### config.mk
export PLATFORM = ihp-sg13g2
export DESIGN_NAME = mcrp_sequencer_flat
export DESIGN_NICKNAME = d
export VERILOG_FILES = /design/src/rtl/mcrp_pkg.sv /design/src/rtl/mcrp_sequencer_if.sv /design/src/rtl/mcrp_wait_timer.sv /design/src/rtl/mcrp_sequencer.sv /design/src/flat_wrapper.sv
export SDC_FILE = /design/constraint.sdc
export NUM_CORES = 1
export LEC_CHECK = 0
export BUFFER_PORTS_ARGS = -buffer_cell sg13g2_buf_2
export CORE_AREA = 20 20 116 119
export CTS_CLUSTER_SIZE = 4
export DETAILED_ROUTE_END_ITERATION = 7
export DIE_AREA = 0 0 136 139
export PLACE_DENSITY = 0.8
export RECOVER_POWER = 100
export SLEW_MARGIN = 20
export SYNTH_ARGS = -nofsm -noshare
export SYNTH_HDL_FRONTEND = slang
export SYNTH_HIERARCHICAL = 1
export SYNTH_SLANG_ARGS = --single-unit
### constraint.sdc
create_clock -name clk -period 1.3 [get_ports clk]
set_input_delay 0.195 -clock clk [delete_from_list [all_inputs] [get_ports clk]]
set_output_delay 0.195 -clock clk [all_outputs]
set_load 0.05 [all_outputs]
### src/rtl/mcrp_pkg.sv
// mcrp_pkg: shared encodings for the MCRP multi-cycle sequencer
// (state codes, instruction type codes, opcode constants, pc_src encodings,
// per-type opcode legality).
package mcrp_pkg;

   typedef enum logic [2:0] {
      ST_IDLE = 3'd0,
      ST_IF   = 3'd1,
      ST_ID   = 3'd2,
      ST_EX   = 3'd3,
      ST_MEM  = 3'd4,
      ST_WB   = 3'd5,
      ST_ERR  = 3'd6
   } state_t;

   typedef enum logic [1:0] {
      TY_R = 2'b00,
      TY_I = 2'b01,
      TY_J = 2'b10,
      TY_S = 2'b11
   } itype_t;

   localparam logic [4:0] OP_CMP = 5'd3;   // R-type
   localparam logic [4:0] OP_LW  = 5'd2;   // I-type
   localparam logic [4:0] OP_SW  = 5'd3;   // I-type
   localparam logic [4:0] OP_BEQ = 5'd4;   // I-type
   localparam logic [4:0] OP_JAL = 5'd1;   // J-type

   localparam logic [1:0] PC_SRC_INC = 2'b00;
   localparam logic [1:0] PC_SRC_BTA = 2'b01;
   localparam logic [1:0] PC_SRC_JA  = 2'b10;
   localparam logic [1:0] PC_SRC_RA  = 2'b11;

   localparam logic [4:0] MAX_OP_R = 5'd3;
   localparam logic [4:0] MAX_OP_I = 5'd4;
   localparam logic [4:0] MAX_OP_J = 5'd1;
   localparam logic [4:0] MAX_OP_S = 5'd3;

   function automatic logic [4:0] max_legal_op(input itype_t t);
      case (t)
         TY_R:    return MAX_OP_R;
         TY_I:    return MAX_OP_I;
         TY_J:    return MAX_OP_J;
         default: return MAX_OP_S;
      endcase
   endfunction

   function automatic logic op_legal(input itype_t t, input logic [4:0] op);
      return (op <= max_legal_op(t));
   endfunction

endpackage

### src/rtl/mcrp_sequencer_if.sv
// mcrp_sequencer_if: datapath <-> sequencer bundle. The datapath side (master)
// drives run/ir/zero/mem_ack; the sequencer side (slave) drives the strobes.
interface mcrp_sequencer_if #(parameter int CNT_W = 32);
   logic             run;
   logic [31:0]      ir;
   logic             zero;
   logic             mem_ack;
   logic [2:0]       state_out;
   logic             ir_write;
   logic             pc_write;
   logic [1:0]       pc_src;
   logic             reg_write;
   logic             wb_src;
   logic             mem_read;
   logic             mem_write;
   logic             stack_push;
   logic             stack_pop;
   logic             fault;
   logic [CNT_W-1:0] retired;

   modport master (
      output run, ir, zero, mem_ack,
      input  state_out, ir_write, pc_write, pc_src, reg_write, wb_src,
             mem_read, mem_write, stack_push, stack_pop, fault, retired
   );

   modport slave (
      input  run, ir, zero, mem_ack,
      output state_out, ir_write, pc_write, pc_src, reg_write, wb_src,
             mem_read, mem_write, stack_push, stack_pop, fault, retired
   );
endinterface

### src/rtl/mcrp_wait_timer.sv
// mcrp_wait_timer: counts consecutive unacked MEM cycles; expired is high in
// the MAX_WAIT-th unacked cycle so the FSM leaves MEM for ERR on that edge.
// Only built when MCRP_MEM_WAIT_EN is defined.
module mcrp_wait_timer #(
   parameter int unsigned MAX_WAIT = 15
) (
   input  logic clk,
   input  logic reset,
   input  logic clr,
   input  logic en,
   output logic expired
);
   localparam int unsigned CW = (MAX_WAIT > 1) ? $clog2(MAX_WAIT) : 1;

   logic [CW-1:0] cnt_q, cnt_d;

   assign expired = en && (cnt_q == CW'(MAX_WAIT - 1));

   // Next count: restart on MEM entry, advance on each unacked MEM cycle.
   always_comb begin
      cnt_d = cnt_q;
      if (clr)
         cnt_d = '0;
      else if (en && !expired)
         cnt_d = cnt_q + 1'b1;
   end

   // Counter register.
   always_ff @(posedge clk or posedge reset) begin
      if (reset)
         cnt_q <= '0;
      else
         cnt_q <= cnt_d;
   end
endmodule

### src/rtl/mcrp_sequencer.sv
// mcrp_sequencer: clocked multi-cycle FSM (IDLE/IF/ID/EX/MEM/WB/ERR) that
// decides when PC, IR, register file, data memory and stack are written.
// Optional build macro MCRP_MEM_WAIT_EN: MEM waits for mem_ack with a
// MAX_WAIT-cycle timeout to ERR; otherwise MEM is a single cycle.
module mcrp_sequencer
   import mcrp_pkg::*;
#(
   parameter int unsigned MAX_WAIT = 15,
   parameter int          CNT_W    = 32
) (
   input  logic               clk,
   input  logic               reset,
   mcrp_sequencer_if.slave    bus
);
   state_t           state_q, state_d;
   logic [4:0]       op_q, op_d;
   itype_t           typ_q, typ_d;
   logic             stop_q, stop_d;
   logic             fault_q, fault_d;
   logic [CNT_W-1:0] retired_q, retired_d;

   logic op_ok, is_lw, is_sw, is_beq, is_cmp, is_jal;
   logic mem_done, mem_expired, instr_end;

   logic       ir_write, pc_write, reg_write, wb_src;
   logic       mem_read, mem_write, stack_push, stack_pop;
   logic [1:0] pc_src;

   logic unused_ir_bits;
   assign unused_ir_bits = ^bus.ir[26:3];

`ifdef MCRP_MEM_WAIT_EN
   assign mem_done = bus.mem_ack;

   mcrp_wait_timer #(.MAX_WAIT(MAX_WAIT)) u_wait_timer (
      .clk     (clk),
      .reset   (reset),
      .clr     ((state_d == ST_MEM) && (state_q != ST_MEM)),
      .en      ((state_q == ST_MEM) && !bus.mem_ack),
      .expired (mem_expired)
   );
`else
   localparam int unsigned UNUSED_MAX_WAIT = MAX_WAIT;
   logic unused_mem_ack;
   assign unused_mem_ack = bus.mem_ack;
   assign mem_done       = 1'b1;
   assign mem_expired    = 1'b0;
`endif

   assign op_ok  = op_legal(typ_q, op_q);
   assign is_lw  = (typ_q == TY_I) && (op_q == OP_LW);
   assign is_sw  = (typ_q == TY_I) && (op_q == OP_SW);
   assign is_beq = (typ_q == TY_I) && (op_q == OP_BEQ);
   assign is_cmp = (typ_q == TY_R) && (op_q == OP_CMP);
   assign is_jal = (typ_q == TY_J) && (op_q == OP_JAL);

   // Last-state cycle of the current instruction: the PC is written and the
   // instruction retires here.
   assign instr_end = ((state_q == ST_ID)  && (typ_q == TY_J) && op_ok) ||
                      ((state_q == ST_EX)  && (is_cmp || is_beq))       ||
                      ((state_q == ST_MEM) && is_sw && mem_done)        ||
                      (state_q == ST_WB);

   // State register.
   always_ff @(posedge clk or posedge reset) begin
      if (reset)
         state_q <= ST_IDLE;
      else
         state_q <= state_d;
   end

   // Next-state decode.
   always_comb begin
      state_d = state_q;
      case (state_q)
         ST_IDLE: if (bus.run) state_d = ST_IF;
         ST_IF:   state_d = ST_ID;
         ST_ID: begin
            if (!op_ok)
               state_d = ST_ERR;
            else if (typ_q != TY_J)
               state_d = ST_EX;
         end
         ST_EX: begin
            if (is_lw || is_sw)
               state_d = ST_MEM;
            else
               state_d = ST_WB;
         end
         ST_MEM: begin
            if (mem_done && is_lw)
               state_d = ST_WB;
            else if (!mem_done && mem_expired)
               state_d = ST_ERR;
         end
         ST_ERR:  state_d = ST_ERR;
         default: state_d = state_q;
      endcase
      if (instr_end)
         state_d = bus.run ? ST_IF : ST_IDLE;
   end

   // Next values of the latched instruction fields, fault flag and counter.
   always_comb begin
      op_d      = op_q;
      typ_d     = typ_q;
      stop_d    = stop_q;
      if (state_q == ST_IF) begin
         op_d   = bus.ir[31:27];
         typ_d  = itype_t'(bus.ir[2:1]);
         stop_d = bus.ir[0];
      end
      fault_d   = fault_q || (state_d == ST_ERR);
      retired_d = retired_q + CNT_W'(instr_end);
   end

   // Instruction fields, sticky fault and retired counter.
   always_ff @(posedge clk or posedge reset) begin
      if (reset) begin
         op_q      <= '0;
         typ_q     <= TY_R;
         stop_q    <= 1'b0;
         fault_q   <= 1'b0;
         retired_q <= '0;
      end else begin
         op_q      <= op_d;
         typ_q     <= typ_d;
         stop_q    <= stop_d;
         fault_q   <= fault_d;
         retired_q <= retired_d;
      end
   end

   // Strobe decode from the state register and latched fields.
   always_comb begin
      ir_write   = (state_q == ST_IF);
      pc_write   = instr_end;
      pc_src     = PC_SRC_INC;
      stack_pop  = 1'b0;
      stack_push = (state_q == ST_ID) && is_jal;
      mem_read   = (state_q == ST_MEM) && is_lw;
      mem_write  = (state_q == ST_MEM) && is_sw;
      reg_write  = (state_q == ST_WB);
      wb_src     = (state_q == ST_WB) && is_lw;
      if (instr_end) begin
         if (typ_q == TY_J)
            pc_src = PC_SRC_JA;
         else if (is_beq && bus.zero)
            pc_src = PC_SRC_BTA;
         else if (stop_q) begin
            pc_src    = PC_SRC_RA;
            stack_pop = 1'b1;
         end
      end
   end

   assign bus.state_out  = state_q;
   assign bus.ir_write   = ir_write;
   assign bus.pc_write   = pc_write;
   assign bus.pc_src     = pc_src;
   assign bus.reg_write  = reg_write;
   assign bus.wb_src     = wb_src;
   assign bus.mem_read   = mem_read;
   assign bus.mem_write  = mem_write;
   assign bus.stack_push = stack_push;
   assign bus.stack_pop  = stack_pop;
   assign bus.fault      = fault_q;
   assign bus.retired    = retired_q;
endmodule

### src/flat_wrapper.sv
// flat-port wrapper written by rule: the top's interface ports become plain ports
module mcrp_sequencer_flat import mcrp_pkg::*;
#(
   parameter int unsigned MAX_WAIT = 15,
   parameter int          CNT_W    = 32
)
  (clk, reset, bus_run, bus_ir, bus_zero, bus_mem_ack, bus_state_out, bus_ir_write, bus_pc_write, bus_pc_src, bus_reg_write, bus_wb_src, bus_mem_read, bus_mem_write, bus_stack_push, bus_stack_pop, bus_fault, bus_retired);
  mcrp_sequencer_if #(.CNT_W(CNT_W)) bus_i ();
  input  logic clk;
  input  logic reset;
  input wire logic [$bits(bus_i.run)-1:0] bus_run;
  input wire logic [$bits(bus_i.ir)-1:0] bus_ir;
  input wire logic [$bits(bus_i.zero)-1:0] bus_zero;
  input wire logic [$bits(bus_i.mem_ack)-1:0] bus_mem_ack;
  output wire logic [$bits(bus_i.state_out)-1:0] bus_state_out;
  output wire logic [$bits(bus_i.ir_write)-1:0] bus_ir_write;
  output wire logic [$bits(bus_i.pc_write)-1:0] bus_pc_write;
  output wire logic [$bits(bus_i.pc_src)-1:0] bus_pc_src;
  output wire logic [$bits(bus_i.reg_write)-1:0] bus_reg_write;
  output wire logic [$bits(bus_i.wb_src)-1:0] bus_wb_src;
  output wire logic [$bits(bus_i.mem_read)-1:0] bus_mem_read;
  output wire logic [$bits(bus_i.mem_write)-1:0] bus_mem_write;
  output wire logic [$bits(bus_i.stack_push)-1:0] bus_stack_push;
  output wire logic [$bits(bus_i.stack_pop)-1:0] bus_stack_pop;
  output wire logic [$bits(bus_i.fault)-1:0] bus_fault;
  output wire logic [$bits(bus_i.retired)-1:0] bus_retired;
  assign bus_i.run = bus_run;
  assign bus_i.ir = bus_ir;
  assign bus_i.zero = bus_zero;
  assign bus_i.mem_ack = bus_mem_ack;
  assign bus_state_out = bus_i.state_out;
  assign bus_ir_write = bus_i.ir_write;
  assign bus_pc_write = bus_i.pc_write;
  assign bus_pc_src = bus_i.pc_src;
  assign bus_reg_write = bus_i.reg_write;
  assign bus_wb_src = bus_i.wb_src;
  assign bus_mem_read = bus_i.mem_read;
  assign bus_mem_write = bus_i.mem_write;
  assign bus_stack_push = bus_i.stack_push;
  assign bus_stack_pop = bus_i.stack_pop;
  assign bus_fault = bus_i.fault;
  assign bus_retired = bus_i.retired;
  mcrp_sequencer #(.MAX_WAIT(MAX_WAIT), .CNT_W(CNT_W)) u_core (.clk(clk), .reset(reset), .bus(bus_i));
endmodule
---- Word level (Yosys, flattened, before mapping) ----
Index checks and enable logic that the tools add are counted.
word-level totals
  output and inout port bits .............. 46
  bits in registers ....................... 44
operators by class
  $add $sub $neg .......................... 1
  equality and inequality tests ........... 14
  reductions and logical operators ........ 21
  $lt $le $gt $ge ......................... 1
  mux-type cells .......................... 17
operators with widths
  kind                number
  $add 32x1->32       1
  $pmux 3 s6          1
  $mux 3              5
  $logic_and 1x1->1   13
  $eq 3x3->1 const B  4
  $eq 5x2->1 const B  2
  $mux 2              4
  $eq 3x2->1 const B  2
  $logic_or 1x1->1    6
  $mux 1              6
  $pmux 3 s2          1
  $eq 5x1->1 const B  1
  $eq 5x3->1 const B  1
  $le 5x3->1          1
  $eq 3x1->1 const B  1
  $logic_not 3->1     1
  $eq 2x1->1 const B  1
  $eq 2x2->1 const B  1
  $logic_not 2->1     1
  $ne 2x2->1 const B  1

---- Logic depth before layout (Yosys ltp) ----
  word-level depth ........................ 10
  gate-level depth with buffers ........... 9

---- Worst setup path before layout ----
OpenSTA, ideal clock, no wires.
  path type ............................... reg2out
  from .................................... reg u_core.state_q[0] (netlist: u_core/bus.state_out[0])
  to ...................................... out bus_pc_src[1]
  path slack .............................. -314 ps
  data required time ...................... 1,105 ps
  cell stages (with the launch flop) ...... 7
  arrival time ............................ 1,419 ps
  cells stage by stage .................... dfrbpq_1 -> buf_2 -> nand2b_1 -> or4_1 -> nand2_1 -> and4_1 -> or2_1
between the ends
  longest elaborated chain between the ends .. 7
  elaborated cells on any way between the ends .. 12
  classes of those cells .................. eq/ne: 4; mux: 1; reduce/logical: 7
ends and longest elaborated chain
  item                            RTL line               source
  start: declaration              mcrp_sequencer.sv:15   state_t state_q, state_d;
  start signal: assignment        mcrp_sequencer.sv:69   state_q <= state_d;
  $eq 3x2->1                      mcrp_sequencer.sv:59   assign instr_end = ((state_q == ST_ID) && (typ_q == TY_J) && op_ok) ||
  $logic_and 1x1->1 (2 in a row)  mcrp_sequencer.sv:59
  $logic_or 1x1->1                mcrp_sequencer.sv:59
  $logic_or 1x1->1                mcrp_sequencer.sv:60   ((state_q == ST_EX) && (is_cmp || is_beq)) ||
  $logic_or 1x1->1 (*)            mcrp_sequencer.sv:61   ((state_q == ST_MEM) && is_sw && mem_done) ||
  $mux 2 (*)                      mcrp_sequencer.sv:145  if (instr_end) begin
  end: declaration                flat_wrapper.sv:18     output wire logic [$bits(bus_i.pc_src)-1:0] bus_pc_src;
Mark *: on every way between the ends. The rest lies on a longest branch, timed or not.

---- Worst setup path after layout ----
  from .................................... reg u_core.op_q[3]
  to ...................................... out bus_pc_src[1]
between the ends
  longest elaborated chain between the ends .. 8
  elaborated cells on any way between the ends .. 17
  classes of those cells .................. order compare: 1; eq/ne: 2; mux: 3; reduce/logical: 11
ends and longest elaborated chain
  item                                                RTL line               source
  start: declaration                                  mcrp_sequencer.sv:16   logic [4:0] op_q, op_d;
  start signal: assignment                            mcrp_sequencer.sv:126  op_q <= op_d;
  branches (longest 7 deep; another with $le 5x3->1)  --
  $mux 2 (*)                                          mcrp_sequencer.sv:145
Every way passes the cells marked *.

==> flow_summary.ini <==
[sta]
finalCritPeriodShare_pct = 114
maxSlewHeadroom_pct = 90.2
drv_fanout = 0
worst_pin_slew_ns = 0.246
finalHoldViolations = 0
skew_ns = 0.00436
setup_tns_ns = -1.00
slew_violations = 0
fin_ws_ns = -0.177
rsz0062_at_grt = true
min_period_ns = 1.48
setup_viol = 24
timing.fmax_mhz = 677

[synthesis]
yosysWarningCount = 4
syn_area_um2 = 4070
ys_ff_latch = 44
avgSynthCellArea_um2 = 18.2
syn_nets = 261
seq_area_frac_synth_pct = 53.0
synthCells = 224
synth_cell_types = 30

[die]
row_count = 25
nWellTaps = 0
core_um2 = 9030
die_h_um = 139
dieArea_um2 = 18900
die_w_um = 136
start_util_pct = 45.1
ios = 83

[power_and_ir_drop]
p_total_w = 0.00512
p_seq_share_pct = 46.2
switchingPower_w = 0.00156
p_leak_nw = 245
p_sw_share_pct = 30.4
p_clk_share_pct = 11.6
pwr-share-comb_pct = 42.2
p_int_w = 0.00356
ir_drop_mv = 11.8
power_density_nw_per_um2 = 868

[setup_path]
critPathLaunchType = flop
rrSetupSlack_ns = -0.06
arrival_ns = 1.28
critPathCaptureType = primary output
required_ns = 1.11
cp_max_fo = 3
critPathKind = flop to primary output

[detailed_routing]
drc = 0
wl_mm = 9.68
wl_per_cell_um = 26.7
antenna_left = 0
vias = 2240
drtIter0Drc = 193
dr.pass1.iters = 5
viasPerCell = 6.19

[clock_tree]
numCtsBuffers = 9
clk_pin_slew_ns = 0.05
cts_max_path_buffers = 2
cts_tree = done
cts_root_buf = buf_4
clkLatencyLatePin_ns = 0.23
cts.sinks = 44
htreeDepth = 3

[placed_design]
dp.cells = 312
dp_hpwl_mm = 6.59
port_buffers = 57
gp_congestion = 0.487

[hold_path]
hold_path.class = primary input to flop

[finish]
final_cell_mix = 91 x buf_1, 23 x buf_2, 23 x dfrbpq_2
final_common_cell = buf_1
num_antenna_cells = 0
area_growth_pct = 44.8
nNetsFinal = 394
drive_above_1_share_pct = 30.9
final.fill_count = 434
stdcell_count = 362

[grt]
antenna_found_initial = 0
grt_pass1_vias = 2080
gr-usage-all-layers_pct = 6.58
gr-total-overflow = 0
grt_max_degree = 9
grt_pass1_wl_mm = 13.7

[run_status]
violations = negative setup slack
status = finished with violations

[job]
cap_violations = 0
[registers in the layout, summed over array words and instances (netlist names)]
| signal | count |
|---|---|
| u_core/typ_q | 2 |
| u_core/op_q | 5 |
| u_core/bus.state_out | 3 |
| u_core/bus.retired | 32 |
| u_core/bus.fault | 1 |
| u_core/stop_q | 1 |
[what timing repair did]
action / 4_1_cts / 5_1_grt
resized for setup: 33 / 51
endpoints found under the setup margin: 27 / 42
hold buffers: 0 / 0
endpoints found under the hold margin: 0 / 0
setup buffers: 8 / 28
pin swaps: 9 / 22
[critical path, cell delays in order, from the launching register on]
cell and delay, ns:
dfrbpq_2 0.19, buf_1 0.07, nor2_2 0.07, nand2_1 0.06, or4_1 0.21, buf_1 0.08
nand2_2 0.04, and4_2 0.16, or2_2 0.09, buf_8 0.08
[power by group through the flow]
stage	combinational, W	clock [W]	sequential (W)
5_1_grt	0.00229	0.000657	0.00239
6_report	0.00216	0.000594	0.00236
3_3_place_gp	0.00147	0	0.00235
3_5_place_dp	0.00150	0	0.00236
2_1_floorplan	0.000857	0	0.00250
4_1_cts	0.00181	0.000607	0.00235
[metal layers]
metal   up-vias  wire (µm)  GRT usage [%]
Metal5        -          0              0
Metal4        0        766          0.292
Metal3      119       3480           8.57
Metal2     1028       5430           18.5
Metal1     1093          -              -
[metrics by stage]
step                      cell area [µm²]  util (%)  worst slack [ns]  hold slack, ns
after global placement               4920      54.5           -0.0132           0.267
final                                5890      65.3            -0.177           0.131
after floorplan                      4160         -           -0.0538           0.288
after detailed placement             4920      54.5           -0.0324           0.267
after CTS                            5400      59.8            -0.175           0.120
after global routing                 5890      65.3            -0.271           0.120
[cell usage after synthesis, drive strengths merged]
cell type,n,area share [%]
a21o,1,0.31
a21oi,3,0.67
a22oi,1,0.27
and2,7,1.6
and3,3,0.94
and4,5,1.8
buf,12,2.6
dfrbpq,44,53
inv,7,0.98
mux2,6,2.7
nand2,13,2.4
nand2b,5,1.1
nand3,15,3.3
nand3b,1,0.31
nand4,20,5.4
nor2,10,1.8
nor2b,4,0.89
nor3,18,4.2
nor4,3,0.80
o21ai,7,1.6
or2,3,0.67
or3,1,0.31
or4,2,0.71
xnor2,21,7.5
xor2,12,4.3
[cell type report]
cell class | instances | area (µm²) | share of cell area, %
Timing Repair Buffer | 134 | 1520 | 25.9
Clock buffer | 12 | 152 | 2.59
Multi-Input combinational cell | 161 | 1950 | 33.0
Inverter | 7 | 50.8 | 0.862
Sequential cell | 44 | 2200 | 37.3
Clock inverter | 4 | 21.8 | 0.369
[final timing paths]
path / start / end / cells past startpoint
max: u_core/op_q[3] / bus_pc_src[1] / 9
min: bus_ir[0] / u_core/stop_q / 3
max reg2reg: u_core/op_q[3] / u_core/bus.retired[19] / 11
min reg2reg: u_core/bus.retired[31] / u_core/bus.retired[31] / 1
max in group asynchronous: reset / u_core/bus.retired[22] / 4
min in group asynchronous: reset / u_core/op_q[3] / 2
[cells by family after synthesis]
group | share of synthesized area, %
simple gates | 26.2
flops | 53.0
xor+xnor | 11.8
buf+inv | 3.61
compound gates | 2.81
mux | 2.68
(Power assumes the default switching activity.)
